Note: the PDK is modified. The flow below ran on IHP SG13G2 with a modified .lib file, in which the cells' delays, pin capacitances and power were randomly rescaled. The results are therefore not those of the original IHP SG13G2. The other PDK files (.lef, .gds, wire RC) are unchanged.

`src/rtl/ps2_pkg.sv`:
```
// Shared types and width helpers for the PS/2 packet framer.
package ps2_pkg;

    typedef enum logic {
        SEARCH  = 1'b0,
        COLLECT = 1'b1
    } state_t;

    // Byte index width: idx only ever holds 0..pkt_bytes-1, and pkt_bytes is at least 2.
    function automatic int idx_width(input int pkt_bytes);
        return $clog2(pkt_bytes);
    endfunction

    // Idle counter width: must hold 0..timeout. Kept at 1 bit or more so TIMEOUT=0 still elaborates.
    function automatic int to_width(input int timeout);
        return (timeout > 0) ? $clog2(timeout + 1) : 1;
    endfunction

endpackage

```
`src/rtl/ps2_packet_framer_sat_counter.sv`:
```
// Saturating up-counter: q steps by one on each inc and holds at all-ones.
// Registered output, one-cycle update latency, no backpressure.
module sat_counter #(
    parameter int W = 8
) (
    input  logic         clk,
    input  logic         reset,
    input  logic         inc,
    output logic [W-1:0] q
);

    always_ff @(posedge clk or posedge reset) begin
        if (reset)
            q <= '0;
        else if (inc && (q != '1))
            q <= q + W'(1);
    end

endmodule

```
`src/rtl/ps2_packet_framer.sv`:
```
// Frames a valid-qualified byte stream into PKT_BYTES-byte packets on a sync bit, aborting stalled packets.
// done/out_bytes register one cycle after the last byte; there is no backpressure, and bytes with in_valid=0 are ignored.
module ps2_packet_framer
    import ps2_pkg::*;
#(
    parameter int DATA_W    = 8,
    parameter int PKT_BYTES = 3,
    parameter int SYNC_BIT  = 3,
    parameter int TIMEOUT   = 16,
    parameter int ERR_W     = 8
) (
    input  logic                        clk,
    input  logic                        reset,
    input  logic [DATA_W-1:0]           in,
    input  logic                        in_valid,
    output logic [PKT_BYTES*DATA_W-1:0] out_bytes,
    output logic                        done,
    output logic                        timeout_err,
    output logic [ERR_W-1:0]            err_cnt
);

    localparam int IDX_W = idx_width(PKT_BYTES);
    localparam int TO_W  = to_width(TIMEOUT);
    localparam int SH_W  = (PKT_BYTES - 1) * DATA_W;

    localparam logic [IDX_W-1:0] IDX_LAST = IDX_W'(PKT_BYTES - 1);
    localparam logic [TO_W-1:0]  TO_LAST  = TO_W'((TIMEOUT > 0) ? TIMEOUT - 1 : 0);

    state_t                        state, state_nxt;
    logic [IDX_W-1:0]              idx, idx_nxt;
    logic [TO_W-1:0]               idle, idle_nxt;
    logic [SH_W-1:0]               shreg, shreg_nxt;
    logic [PKT_BYTES*DATA_W-1:0]   out_nxt;
    logic                          done_nxt;
    logic                          abort;

    always_ff @(posedge clk or posedge reset) begin
        if (reset) begin
            state       <= SEARCH;
            idx         <= '0;
            idle        <= '0;
            shreg       <= '0;
            out_bytes   <= '0;
            done        <= 1'b0;
            timeout_err <= 1'b0;
        end else begin
            state       <= state_nxt;
            idx         <= idx_nxt;
            idle        <= idle_nxt;
            shreg       <= shreg_nxt;
            out_bytes   <= out_nxt;
            done        <= done_nxt;
            timeout_err <= abort;
        end
    end

    // shreg holds the bytes collected so far, oldest in the MSBs; the last byte is appended straight into out_bytes.
    always_comb begin
        state_nxt = state;
        idx_nxt   = idx;
        idle_nxt  = idle;
        shreg_nxt = shreg;
        out_nxt   = out_bytes;
        done_nxt  = 1'b0;
        abort     = 1'b0;

        case (state)
            SEARCH: begin
                idle_nxt = '0;
                if (in_valid && in[SYNC_BIT]) begin
                    shreg_nxt = SH_W'(in);
                    idx_nxt   = IDX_W'(1);
                    state_nxt = COLLECT;
                end
            end
            COLLECT: begin
                if (in_valid) begin
                    // An arriving byte always beats an expiring idle count.
                    idle_nxt = '0;
                    if (idx == IDX_LAST) begin
                        out_nxt   = {shreg, in};
                        done_nxt  = 1'b1;
                        idx_nxt   = '0;
                        state_nxt = SEARCH;
                    end else begin
                        shreg_nxt = SH_W'({shreg, in});
                        idx_nxt   = idx + IDX_W'(1);
                    end
                end else if (TIMEOUT > 0) begin
                    if (idle == TO_LAST) begin
                        abort     = 1'b1;
                        idle_nxt  = '0;
                        idx_nxt   = '0;
                        state_nxt = SEARCH;
                    end else begin
                        idle_nxt = idle + TO_W'(1);
                    end
                end
            end
            default: state_nxt = SEARCH;
        endcase
    end

    sat_counter #(
        .W(ERR_W)
    ) u_err_cnt (
        .clk   (clk),
        .reset (reset),
        .inc   (abort),
        .q     (err_cnt)
    );

endmodule

```
`config.mk`:
```
export PLATFORM = ihp-sg13g2
export DESIGN_NAME = ps2_packet_framer
export DESIGN_NICKNAME = d
export VERILOG_FILES = /design/src/rtl/ps2_pkg.sv /design/src/rtl/ps2_packet_framer_sat_counter.sv /design/src/rtl/ps2_packet_framer.sv
export SDC_FILE = /design/constraint.sdc
export NUM_CORES = 1
export LEC_CHECK = 0
export ABC_AREA = 1
export BUFFER_PORTS_ARGS = -buffer_cell sg13g2_buf_2
export CAP_MARGIN = 20
export CORE_MARGIN = 20
export CORE_UTILIZATION = 32
export DETAILED_ROUTE_END_ITERATION = 12
export LIB_FILES = /design/modified/sg13g2_stdcell_typ_1p20V_25C.lib
export MAX_ROUTING_LAYER = Metal4
export PLACE_DENSITY_LB_ADDON = 0.25
export SYNTH_ARGS = -nofsm -noshare
export SYNTH_HDL_FRONTEND = slang
export SYNTH_SLANG_ARGS = --single-unit
```
`constraint.sdc`:
```
create_clock -name clk -period 2.2 [get_ports clk]
set_input_delay 0.55 -clock clk [delete_from_list [all_inputs] [get_ports clk]]
set_output_delay 0.55 -clock clk [all_outputs]
set_load 0.01 [all_outputs]
```
`ihp-sg13g2_excerpts/config.mk`:
```
# Some lines of ihp-sg13g2/config.mk
# A value set with ?= is a default, which the design's own settings replace.
export DONT_USE_CELLS += \
sg13g2_lgcp_1 \
sg13g2_sighold \
sg13g2_slgcp_1 \
sg13g2_dfrbp_2
export CORE_MARGIN ?= 17.5
export PLACE_DENSITY ?= 0.65
export MIN_ROUTING_LAYER    ?= Metal2
export MAX_ROUTING_LAYER    ?= Metal5
```
`ihp-sg13g2_excerpts/tech.lef`:
```
# Some lines of ihp-sg13g2/lef/sg13g2_tech.lef
LAYER Metal1
  TYPE ROUTING ;
  DIRECTION HORIZONTAL ;
  PITCH 0.42 ;
  WIDTH 0.16 ;
END Metal1
LAYER Metal2
  TYPE ROUTING ;
  DIRECTION VERTICAL ;
  PITCH 0.48 ;
  WIDTH 0.20 ;
END Metal2
LAYER Metal3
  TYPE ROUTING ;
  DIRECTION HORIZONTAL ;
  PITCH 0.42 ;
  WIDTH 0.20 ;
END Metal3
LAYER Metal4
  TYPE ROUTING ;
  DIRECTION VERTICAL ;
  PITCH 0.48 ;
  WIDTH 0.20 ;
END Metal4
LAYER Metal5
  TYPE ROUTING ;
  DIRECTION HORIZONTAL ;
  PITCH 0.42 ;
  WIDTH 0.20 ;
END Metal5
# Some lines of ihp-sg13g2/lef/sg13g2_stdcell.lef
SITE CoreSite
  CLASS CORE ;
  SIZE 0.48 BY 3.78 ;
END CoreSite
```
`ihp-sg13g2_excerpts/setRC.tcl`:
```
# Some lines of ihp-sg13g2/setRC.tcl
# Resistance in kohm and capacitance in pF, per um of wire. Final timing uses extracted values instead.
set_layer_rc -layer Metal2 -resistance 2.53519E-03 -capacitance 1.69121E-04
set_layer_rc -layer Metal3 -resistance 1.54329E-03 -capacitance 1.82832E-04
set_layer_rc -layer Metal4 -resistance 6.31424E-04 -capacitance 1.66454E-04
set_layer_rc -layer Metal5 -resistance 6.84051E-04 -capacitance 8.57431E-05
set_wire_rc -signal -resistance 2.07259E-03 -capacitance 1.73072E-04
set_wire_rc -clock -resistance 2.48603E-03 -capacitance 1.44812E-04
```
`ihp-sg13g2_excerpts/modified/cells.lib`:
```
/* Modified .lib (not the original IHP SG13G2 values) */
/* Excerpt of the modified library that the flow read. It holds, for a selection of cell families,
   the type with the most total area after synthesis. Some cells of the worst setup path after
   layout are included. Some of that path's arcs have their delay table, with only the index points
   near the path's slews and loads. Of an arc's conditions, only those that set its delay on the
   path are kept. Further tables are examples, with their first few index points only. Other cells,
   attributes and tables are omitted. */
/* /design/modified/sg13g2_stdcell_typ_1p20V_25C.lib (modified) */
library (sg13g2_stdcell_typ_1p20V_25C) {
  delay_model : table_lookup;
  capacitive_load_unit (1,pf);
  leakage_power_unit : "1pW";
  time_unit : "1ns";
  voltage_unit : "1V";
  nom_voltage : 1.2;
  power_lut_template (POWER_7x7ds1) {
    variable_1 : input_transition_time;
    variable_2 : total_output_net_capacitance;
  }
  lu_table_template (TIMING_DELAY_7x7ds1) {
    variable_1 : input_net_transition;
    variable_2 : total_output_net_capacitance;
  }
  power_lut_template (passive_POWER_7x1ds1) {
    variable_1 : input_transition_time;
  }
  cell (sg13g2_a21oi_1) {
    area : 9.072;
    cell_leakage_power : 182.018;
    pin (Y) {
      direction : "output";
      function : "!((A1*A2)+B1)";
      timing () {
        related_pin : "B1";
        timing_sense : negative_unate;
        timing_type : combinational;
        when : "(A1 * !A2)";
        cell_rise (TIMING_DELAY_7x7ds1) {
          index_1 ("0.0186, 0.0966, 0.174");
          index_2 ("0.001, 0.0234, 0.039");
          values ( \
            "0.0831934, 0.334418, 0.504705", \
            "0.134371, 0.400664, 0.571417", \
            "0.165558, 0.463839, 0.636372" \
          );
        }
      }
      internal_power () {
        related_pin : "B1";
        rise_power (POWER_7x7ds1) {
          index_1 ("0.0186, 0.0966");
          index_2 ("0.001, 0.0234");
          values ( \
            "0.00227092, 0.00272402", \
            "0.00221073, 0.00247201" \
          );
        }
      }
    }
    pin (A1) {
      direction : "input";
      capacitance : 0.00388796;
    }
    pin (A2) {
      direction : "input";
      capacitance : 0.00393384;
    }
    pin (B1) {
      direction : "input";
      capacitance : 0.00371299;
    }
  }
  cell (sg13g2_and2_1) {
    area : 9.072;
    pin (X) {
      direction : "output";
      function : "(A*B)";
      timing () {
        related_pin : "A";
        timing_sense : positive_unate;
        timing_type : combinational;
        cell_rise (TIMING_DELAY_7x7ds1) {
          index_1 ("0.0966, 0.174");
          index_2 ("0.001, 0.0234");
          values ( \
            "0.180232, 0.307888", \
            "0.218888, 0.348057" \
          );
        }
      }
    }
    pin (A) {
      direction : "input";
      capacitance : 0.00213575;
    }
    pin (B) {
      direction : "input";
      capacitance : 0.00213034;
    }
  }
  cell (sg13g2_and3_1) {
    area : 12.7008;
    cell_leakage_power : 255.192;
    pin (X) {
      direction : "output";
      function : "(A*B*C)";
    }
    pin (A) {
      direction : "input";
      capacitance : 0.00213;
    }
    pin (B) {
      direction : "input";
      capacitance : 0.0021121;
    }
    pin (C) {
      direction : "input";
      capacitance : 0.00211888;
    }
  }
  cell (sg13g2_buf_2) {
    area : 9.072;
    cell_leakage_power : 286.841;
    pin (X) {
      direction : "output";
      function : "A";
      timing () {
        related_pin : "A";
        timing_sense : positive_unate;
        timing_type : combinational;
        cell_rise (TIMING_DELAY_7x7ds1) {
          index_1 ("0.0966, 0.174");
          index_2 ("0.001, 0.0468");
          values ( \
            "0.0925733, 0.163076", \
            "0.116556, 0.188525" \
          );
        }
      }
    }
    pin (A) {
      direction : "input";
      capacitance : 0.0031693;
    }
  }
  cell (sg13g2_dfrbpq_1) {
    area : 48.9888;
    cell_leakage_power : 857.667;
    pin (Q) {
      direction : "output";
      function : "IQ";
      timing () {
        related_pin : "CLK";
        timing_sense : non_unate;
        timing_type : rising_edge;
        cell_rise (TIMING_DELAY_7x7ds1) {
          index_1 ("0.0186, 0.0966, 0.174");
          index_2 ("0.001, 0.0234, 0.039");
          values ( \
            "0.287614, 0.407663, 0.487364", \
            "0.356745, 0.477852, 0.557767", \
            "0.403976, 0.52486, 0.604755" \
          );
        }
      }
    }
    pin (CLK) {
      direction : "input";
      capacitance : 0.0026035;
      internal_power () {
        rise_power (passive_POWER_7x1ds1) {
          index_1 ("0.0186, 0.0966, 0.174");
          values ( \
            "0.0152446, 0.0147115, 0.0147479" \
          );
        }
      }
    }
    pin (D) {
      direction : "input";
      capacitance : 0.00133444;
    }
    pin (RESET_B) {
      direction : "input";
      capacitance : 0.00478146;
    }
    ff (IQ,IQN) {
      clear : "RESET_B'";
      clocked_on : "CLK";
      next_state : "D";
    }
  }
  cell (sg13g2_inv_1) {
    area : 5.4432;
    cell_leakage_power : 147.427;
    pin (Y) {
      direction : "output";
      function : "!(A)";
    }
    pin (A) {
      direction : "input";
      capacitance : 0.0026954;
    }
  }
  cell (sg13g2_inv_4) {
    area : 10.8864;
    pin (Y) {
      direction : "output";
      function : "!(A)";
      timing () {
        related_pin : "A";
        timing_sense : negative_unate;
        timing_type : combinational;
        cell_fall (TIMING_DELAY_7x7ds1) {
          index_1 ("0.174, 0.3294");
          index_2 ("0.001, 0.0936");
          values ( \
            "0.047122, 0.17892", \
            "0.0588287, 0.238897" \
          );
        }
      }
    }
    pin (A) {
      direction : "input";
      capacitance : 0.0105478;
    }
  }
  cell (sg13g2_mux2_1) {
    area : 18.144;
    cell_leakage_power : 428.63;
    pin (X) {
      direction : "output";
      function : "(!S*A0)+(S*A1)";
      timing () {
        related_pin : "A0";
        timing_sense : positive_unate;
        timing_type : combinational;
        cell_rise (TIMING_DELAY_7x7ds1) {
          index_1 ("0.0186, 0.0966, 0.174");
          index_2 ("0.001, 0.0234");
          values ( \
            "0.0964255, 0.182619", \
            "0.13977, 0.226369", \
            "0.169266, 0.256955" \
          );
        }
      }
    }
    pin (A0) {
      direction : "input";
      capacitance : 0.00272494;
    }
    pin (A1) {
      direction : "input";
      capacitance : 0.00282692;
    }
    pin (S) {
      direction : "input";
      capacitance : 0.0049493;
    }
  }
  cell (sg13g2_nand2_2) {
    area : 10.8864;
    cell_leakage_power : 229.651;
    pin (Y) {
      direction : "output";
      function : "!(A*B)";
      timing () {
        related_pin : "A";
        timing_sense : negative_unate;
        timing_type : combinational;
        cell_rise (TIMING_DELAY_7x7ds1) {
          index_1 ("0.0186, 0.0966");
          index_2 ("0.001, 0.0468, 0.078");
          values ( \
            "0.0292361, 0.123971, 0.185994", \
            "0.0557298, 0.184973, 0.249149" \
          );
        }
      }
    }
    pin (A) {
      direction : "input";
      capacitance : 0.00615078;
    }
    pin (B) {
      direction : "input";
      capacitance : 0.00628444;
    }
  }
  cell (sg13g2_nor2_1) {
    area : 7.2576;
    cell_leakage_power : 218.918;
    pin (Y) {
      direction : "output";
      function : "!(A+B)";
      internal_power () {
        related_pin : "B";
        rise_power (POWER_7x7ds1) {
          index_1 ("0.0186, 0.0966, 0.174");
          index_2 ("0.001, 0.0234");
          values ( \
            "0.00345672, 0.00410326", \
            "0.00332763, 0.00371129", \
            "0.00356609, 0.00367706" \
          );
        }
      }
    }
    pin (A) {
      direction : "input";
      capacitance : 0.00273661;
    }
    pin (B) {
      direction : "input";
      capacitance : 0.00262715;
    }
  }
  cell (sg13g2_nor3_2) {
    area : 16.3296;
    pin (Y) {
      direction : "output";
      function : "!(A+B+C)";
      timing () {
        related_pin : "B";
        timing_sense : negative_unate;
        timing_type : combinational;
        cell_rise (TIMING_DELAY_7x7ds1) {
          index_1 ("0.0186, 0.0966, 0.174");
          index_2 ("0.001, 0.0468");
          values ( \
            "0.0659915, 0.274783", \
            "0.0910285, 0.304458", \
            "0.105881, 0.331168" \
          );
        }
      }
    }
    pin (A) {
      direction : "input";
      capacitance : 0.00518372;
    }
    pin (B) {
      direction : "input";
      capacitance : 0.00517662;
    }
    pin (C) {
      direction : "input";
      capacitance : 0.00501466;
    }
  }
  cell (sg13g2_o21ai_1) {
    area : 9.072;
    cell_leakage_power : 203.89;
    pin (Y) {
      direction : "output";
      function : "!((A1+A2)*B1)";
      timing () {
        related_pin : "A1";
        timing_sense : negative_unate;
        timing_type : combinational;
        cell_rise (TIMING_DELAY_7x7ds1) {
          index_1 ("0.0186, 0.0966, 0.174");
          index_2 ("0.001, 0.0234");
          values ( \
            "0.0748625, 0.250462", \
            "0.10679, 0.286756", \
            "0.12755, 0.317817" \
          );
        }
      }
    }
    pin (A1) {
      direction : "input";
      capacitance : 0.00424815;
    }
    pin (A2) {
      direction : "input";
      capacitance : 0.00420916;
    }
    pin (B1) {
      direction : "input";
      capacitance : 0.00404413;
    }
  }
  cell (sg13g2_xnor2_1) {
    area : 14.5152;
    cell_leakage_power : 268.778;
    pin (Y) {
      direction : "output";
      function : "!(A^B)";
      timing () {
        related_pin : "A";
        timing_sense : non_unate;
        timing_type : combinational;
        cell_rise (TIMING_DELAY_7x7ds1) {
          index_1 ("0.0186, 0.0966");
          index_2 ("0.001, 0.0234");
          values ( \
            "0.0565719, 0.193872", \
            "0.0852153, 0.227326" \
          );
        }
      }
    }
    pin (A) {
      direction : "input";
      capacitance : 0.00725211;
    }
    pin (B) {
      direction : "input";
      capacitance : 0.00656392;
    }
  }
}
```
Results with the modified .lib:
## Word level (Yosys, flattened, before mapping)

Cells that the tools add are included.

- Output and inout port bits: 34
- Input bits: 11
- Register bits after elaboration: 58

- Reductions and logical operators: 5
- Add/subtract/negate cells: 3
- Equal/unequal tests: 7
- Bitwise operators: 1
- Multiplexer cells: 23

Operator list:

| kind | count |
|---|---|
| 2-to-1 mux 16 bit | 3 |
| case mux 16 bit (2 select lines) | 1 |
| 2-to-1 mux 1 bit | 10 |
| 2-to-1 mux 5 bit | 2 |
| case mux 5 bit (2 select lines) | 1 |
| adder 8 x 1 -> 8 bit, second input constant | 1 |
| 2-to-1 mux 2 bit | 4 |
| inequality test 8 bit, second input constant | 1 |
| inequality test 2 bit, second input constant | 3 |
| AND reduction 3 bit | 2 |
| adder 5 x 1 -> 5 bit, second input constant | 1 |
| equality test 5 x 4 -> 1 bit, second input constant | 1 |
| case mux 2 bit (2 select lines) | 1 |
| inequality test 3 x 2 -> 1 bit, second input constant | 1 |
| adder 2 x 1 -> 2 bit, second input constant | 1 |
| equality test 2 bit, second input constant | 1 |
| logical AND 1 bit | 2 |
| case mux 1 bit (2 select lines) | 1 |
| AND reduction 2 bit | 1 |
| inverter 1 bit | 1 |

## Logic depth before layout (Yosys ltp)

- Word-level depth: 5
- Mapped depth: 11

## By module

Synthesis repeated with hierarchy kept, for this count alone.

- Cells, all modules: 281
- Area total of the unflattened synthesis: 4563.2 um^2

By module, submodules not included:

| module | times used | area each (um^2) | cells each |
|---|---|---|---|
| ps2_packet_framer | 1 | 3743.1 | 223 |
| sat_counter | 1 | 820.1 | 58 |

## Worst setup path after synthesis

OpenSTA, ideal clock, no wires.

- Path kind: reg-to-reg
- Start: register u_err_cnt.q[1]
- End: register u_err_cnt.q[0]
- Data arrival time: 1254 ps
- Data required time: 1978 ps
- Clock period less this slack: 1477 ps
- Setup slack: 723 ps
- Cell stages (with the launch flop): 8
- Path through: dfrbpq_1 -> nand2_2 -> nor4_2 -> nand2_2 -> nor3_2 -> nor2b_2 -> nor2b_1 -> nor2_1

- Cells in the longest elaborated chain, start to end: 2

RTL lines:

| element | RTL line | text |
|---|---|---|
| start: declaration | ps2_packet_framer_sat_counter.sv:9 | `output logic [W-1:0] q` |
| start signal: assignment | ps2_packet_framer_sat_counter.sv:16 | `q <= q + W'(1);` |
| inequality test 8 bit | ps2_packet_framer_sat_counter.sv:15 | `else if (inc && (q != '1))` |
| logical AND 1 bit | ps2_packet_framer_sat_counter.sv:15 |  |

Every way passes these cells.
A chain may end at the register's enable or synchronous reset.

## Worst setup path after layout

- Start: register state
- End: register out_bytes[8]

- Cells in the longest elaborated chain, start to end: 1

RTL lines:

| element | RTL line | text |
|---|---|---|
| start: declaration | ps2_packet_framer.sv:29 | `state_t state, state_nxt;` |
| start signal: assignment | ps2_packet_framer.sv:47 | `state <= state_nxt;` |
| AND reduction 3 bit (no source line) | - |  |
| end signal: assignment | ps2_packet_framer.sv:51 | `out_bytes <= out_nxt;` |
| end: declaration | ps2_packet_framer.sv:16 | `output logic [PKT_BYTES*DATA_W-1:0] out_bytes,` |

Every way passes these cells.

## The excerpt's cells in the synthesized netlist

Instances and area:

| cell | count | area (um^2) |
|---|---|---|
| dfrbpq_1 | 58 | 2841.4 |
| nor2_1 | 45 | 326.6 |
| a21oi_1 | 34 | 308.4 |
| inv_1 | 42 | 228.6 |
| mux2_1 | 8 | 145.2 |
| nor3_2 | 3 | 49.0 |
| xnor2_1 | 3 | 43.5 |
| buf_2 | 4 | 36.3 |
| nand2_2 | 3 | 32.7 |
| o21ai_1 | 3 | 27.2 |
| and3_1 | 1 | 12.7 |
| inv_4 | 1 | 10.9 |
| and2_1 | 1 | 9.1 |
| other types (11) | 40 | 395.5 |
| total | 246 | 4467.1 |

## Cell delays on the worst setup path of the routed design

Extracted parasitics: loads include the wires, and delays are computed at the effective capacitance, not at the whole load.

- Path kind: reg-to-reg
- Launch clock arrival: 0.3524 ns

Arcs:

| cell | timing arc | edges | wire delay to the input (ns) | input slew (ns) | load (pF) | arc delay (ns) |
|---|---|---|---|---|---|---|
| dfrbpq_1 | CLK to Q | rise to rise | 0.0000 | 0.0323 | 0.0324 | 0.4659 |
| inv_4 | A to Y | rise to fall | 0.0002 | 0.2517 | 0.0142 | 0.0751 |
| nor3_2 | B to Y | fall to rise | 0.0002 | 0.0567 | 0.0100 | 0.1195 |
| and2_1 | A to X | rise to rise | 0.0000 | 0.1039 | 0.0078 | 0.2224 |
| buf_1 | A to X | rise to rise | 0.0000 | 0.0831 | 0.0226 | 0.1393 |
| buf_2 | A to X | rise to rise | 0.0003 | 0.0982 | 0.0384 | 0.1504 |
| buf_1 | A to X | rise to rise | 0.0004 | 0.0870 | 0.0218 | 0.1386 |
| nor2_1 | B to Y | rise to fall | 0.0002 | 0.0953 | 0.0039 | 0.0536 |
| a21oi_1 | B1 to Y | fall to rise | 0.0000 | 0.0351 | 0.0040 | 0.1276 |

- Data arrival time: 1.8463 ns
- Data required time: 2.2862 ns
- Setup slack: 0.4399 ns

Results with the modified .lib:
==> results.toml <==
[worst_setup_path]
path_max_fanout = 8
cp_common_cell = "buf_1"
crit_start = "state"
cpPeakStageDelay_ns = 0.47
cp_cell_sequence = "inv_4 > nor3_2 > and2_1 > buf_1 > buf_2 > buf_1 > nor2_1 > a21oi_1"
crit_path_start_kind = "flop"
crit_slowest_cell = "dfrbpq_1"
rr_startpoint = "state"
critPathCaptureType = "flop"
worstPathArrival_ns = 1.85
worstReg2RegEnd = "out_bytes[8]"
rr_worst_depth = 8
reg2reg_slack_ns = 0.44
cp_data_required_time_ns = 2.29
crit_path_end = "out_bytes[8]"
critPathKind = "flop to flop"

[pwr]
peakVddDrop_mv = 7.32
p_leak_uw = 0.675
switching_share_pct = 16.2
p_seq_share_pct = 58.9
p_sw_uw = 769
power.internal_uw = 3970
pwr-share-clk_pct = 25.8
power.density_mw_per_mm2 = 879
combPwrFrac_pct = 15.3

[synthesis]
ys_seq_elements = 58
synth_top_area_share_pct = 63.6
ys_warn_count = 1
synth_area_leader_cell = "dfrbpq_1"
ys_seq_area_share_pct = 63.6
synthTopCellsByArea = "dfrbpq_1, nor2_1, a21oi_1"
syn_inst = 246
yosysUniqueCellTypes = 24
syn-num-nets = 257
syn_area_per_cell_um2 = 18.2
synthesis.area_mm2 = 0.00447

[layout]
mostFrequentLayoutCells = "dfrbpq_1, buf_2, nor2_1, inv_1, a21oi_1"
mostFrequentLayoutCell = "dfrbpq_1"
seq_area_mm2 = 0.00284
nNetsFinal = 335
drive_gt1_share_pct = 23.8
instances_no_fill = 328
nFillCells = 827
area_delta_synth_final_pct = 20.8
n_antenna_cell = 0
multi_input_area_mm2 = 0.00130
final_area_mm2 = 0.00540

[clock_network]
cts_buffers = 17
cts_num_sinks = 58
clockBufferDepth = 2
cts.clk_slew.worst_paths_ns = 0.03
cts_tree = "done"
cts-hold-fix-buffers = 0
root_buffer = "buf_4"
cts_resized = 0
clk_latency_ns = 0.35
cts_setup_buffers = 0
htreeDepth = 4

[detailed_routing]
vias_per_cell = 5.27
totalWireLength_mm = 7.36
num_vias = 1729
antenna_left = 0
drc = 0
drt_iter0_drc = 68
dr.pass1.iters = 3
post_drt_wl_per_cell_um = 22.4

[sta]
slew_violations = 0
rsz0062_at_grt = "no"
timing.fmax_mhz = 568
period_share_pct = 80.0
setup_viol = 0
drv_fanout = 1
final.setup.tns_ns = 0
finalHoldViolCount = 0
hold-worst-slack_ns = 0.472
fin_worst_skew_ns = 0.00913
relSlewSlack_pct = 88.5
tightest_slew_ns = 0.288
period_needed_ns = 1.76
fin_ws_ns = 0.440

[placed_design]
portBuffers = 44
routabilityCongestion = 0.620
hpwl_mm = 5.65
placedInstanceArea_mm2 = 0.00496
place_ws_ns = 0.427
placed_cells = 305

[floorplan]
num_rows = 30
die_w_um = 158
pin_count = 45
coreArea_mm2 = 0.0133
die-area_mm2 = 0.0250
taps = 0
start_util_pct = 33.5
die_y_um = 158

[grt]
track_usage_pct = 5.98
grt_max_degree = 17
grt_pass1_vias = 1872
grt_pass1_wl_mm = 11.6
grt_overflow_total = 0
antenna_found_initial = 0

[outcome]
violations = "max-fanout violations"
outcome = "finished, violations left"

[flow_run]
drv_cap = 0

[hold_path]
hp-class = "flop to flop"
==> per-layer routing <==
layer   part of all wire (%)  wire (um)  up-vias  track usage, %
Metal2                    50       3680      734            9.42
Metal1                     -          -      989               -
Metal4                  0.15         11        0               0
Metal5                     0          0        -               -
Metal3                    50       3660        6            7.93
==> how the worst min path moves through the flow <==
stage | start | endpoint | slack (ns) | cells after the start
finish | idle[0] | idle[0] | 0.47 | 1
global route | in[6] | shreg[6] | 0.48 | 3
CTS | idle[0] | idle[0] | 0.48 | 1
detailed placement | idle[0] | idle[0] | 0.46 | 1
global placement | idle[0] | idle[0] | 0.46 | 1
floorplan | idle[0] | idle[0] | 0.43 | 1
==> synthesized netlist by cell type <==
master / count
and3_1: 1
buf_1: 1
dfrbpq_1: 58
nor2_2: 2
nand2_2: 3
a21oi_1: 34
nor3_1: 19
xor2_1: 1
nor2_1: 45
nand4_1: 1
inv_4: 1
nor2b_1: 8
nand3_1: 2
inv_2: 2
buf_2: 4
o21ai_1: 3
inv_1: 42
nor2b_2: 1
mux2_1: 8
nor3_2: 3
xnor2_1: 3
buf_4: 2
and2_1: 1
nor4_2: 1
==> power by group through the flow <==
stage          logic [uW]  registers [uW]  clock network (uW)
4_1_cts               749            2800                1240
6_report              728            2790                1220
2_1_floorplan         391            2820                   0
5_1_grt               815            2830                1290
3_3_place_gp          736            2820                   0
3_5_place_dp          749            2810                   0
==> kinds of logic after synthesis <==
kind of cell	synth area share (%)
compound gates	7.51
xor+xnor	1.30
buf+inv	7.31
flops	63.6
mux	3.25
simple gates	17.0
==> cell type report <==
class                      count  share of cell area (%)
timing repair buffer          66                    10.5
inverter                      45                    4.74
sequential                    58                    52.7
clock buffer                  23                    8.07
multi-input combinational    136                    24.1
==> state kept, by name, indices dropped and copies added, names as in the netlist <==
name / cells
idle: 5
state: 1
out_bytes: 24
done: 1
idx: 2
u_err_cnt.q: 8
timeout_err: 1
shreg: 16
==> per-stage QoR <==
stage	total power, uW	util, %
4_1_cts	4790	40.5
6_report	4740	40.5
2_1_floorplan	3210	-
3_5_place_dp	3560	37.2
5_1_grt	4930	40.5
3_3_place_gp	3550	37.2
==> worst max-delay path: cells and delay by family (launching register included) <==
family / cells / cell delay [ns]
DFF: 1 / 0.47
AOI/OAI and AO/OA: 1 / 0.13
and+or+nand+nor: 3 / 0.39
buffers and inverters: 4 / 0.51
Note: power is estimated with default switching activity, not from simulation.
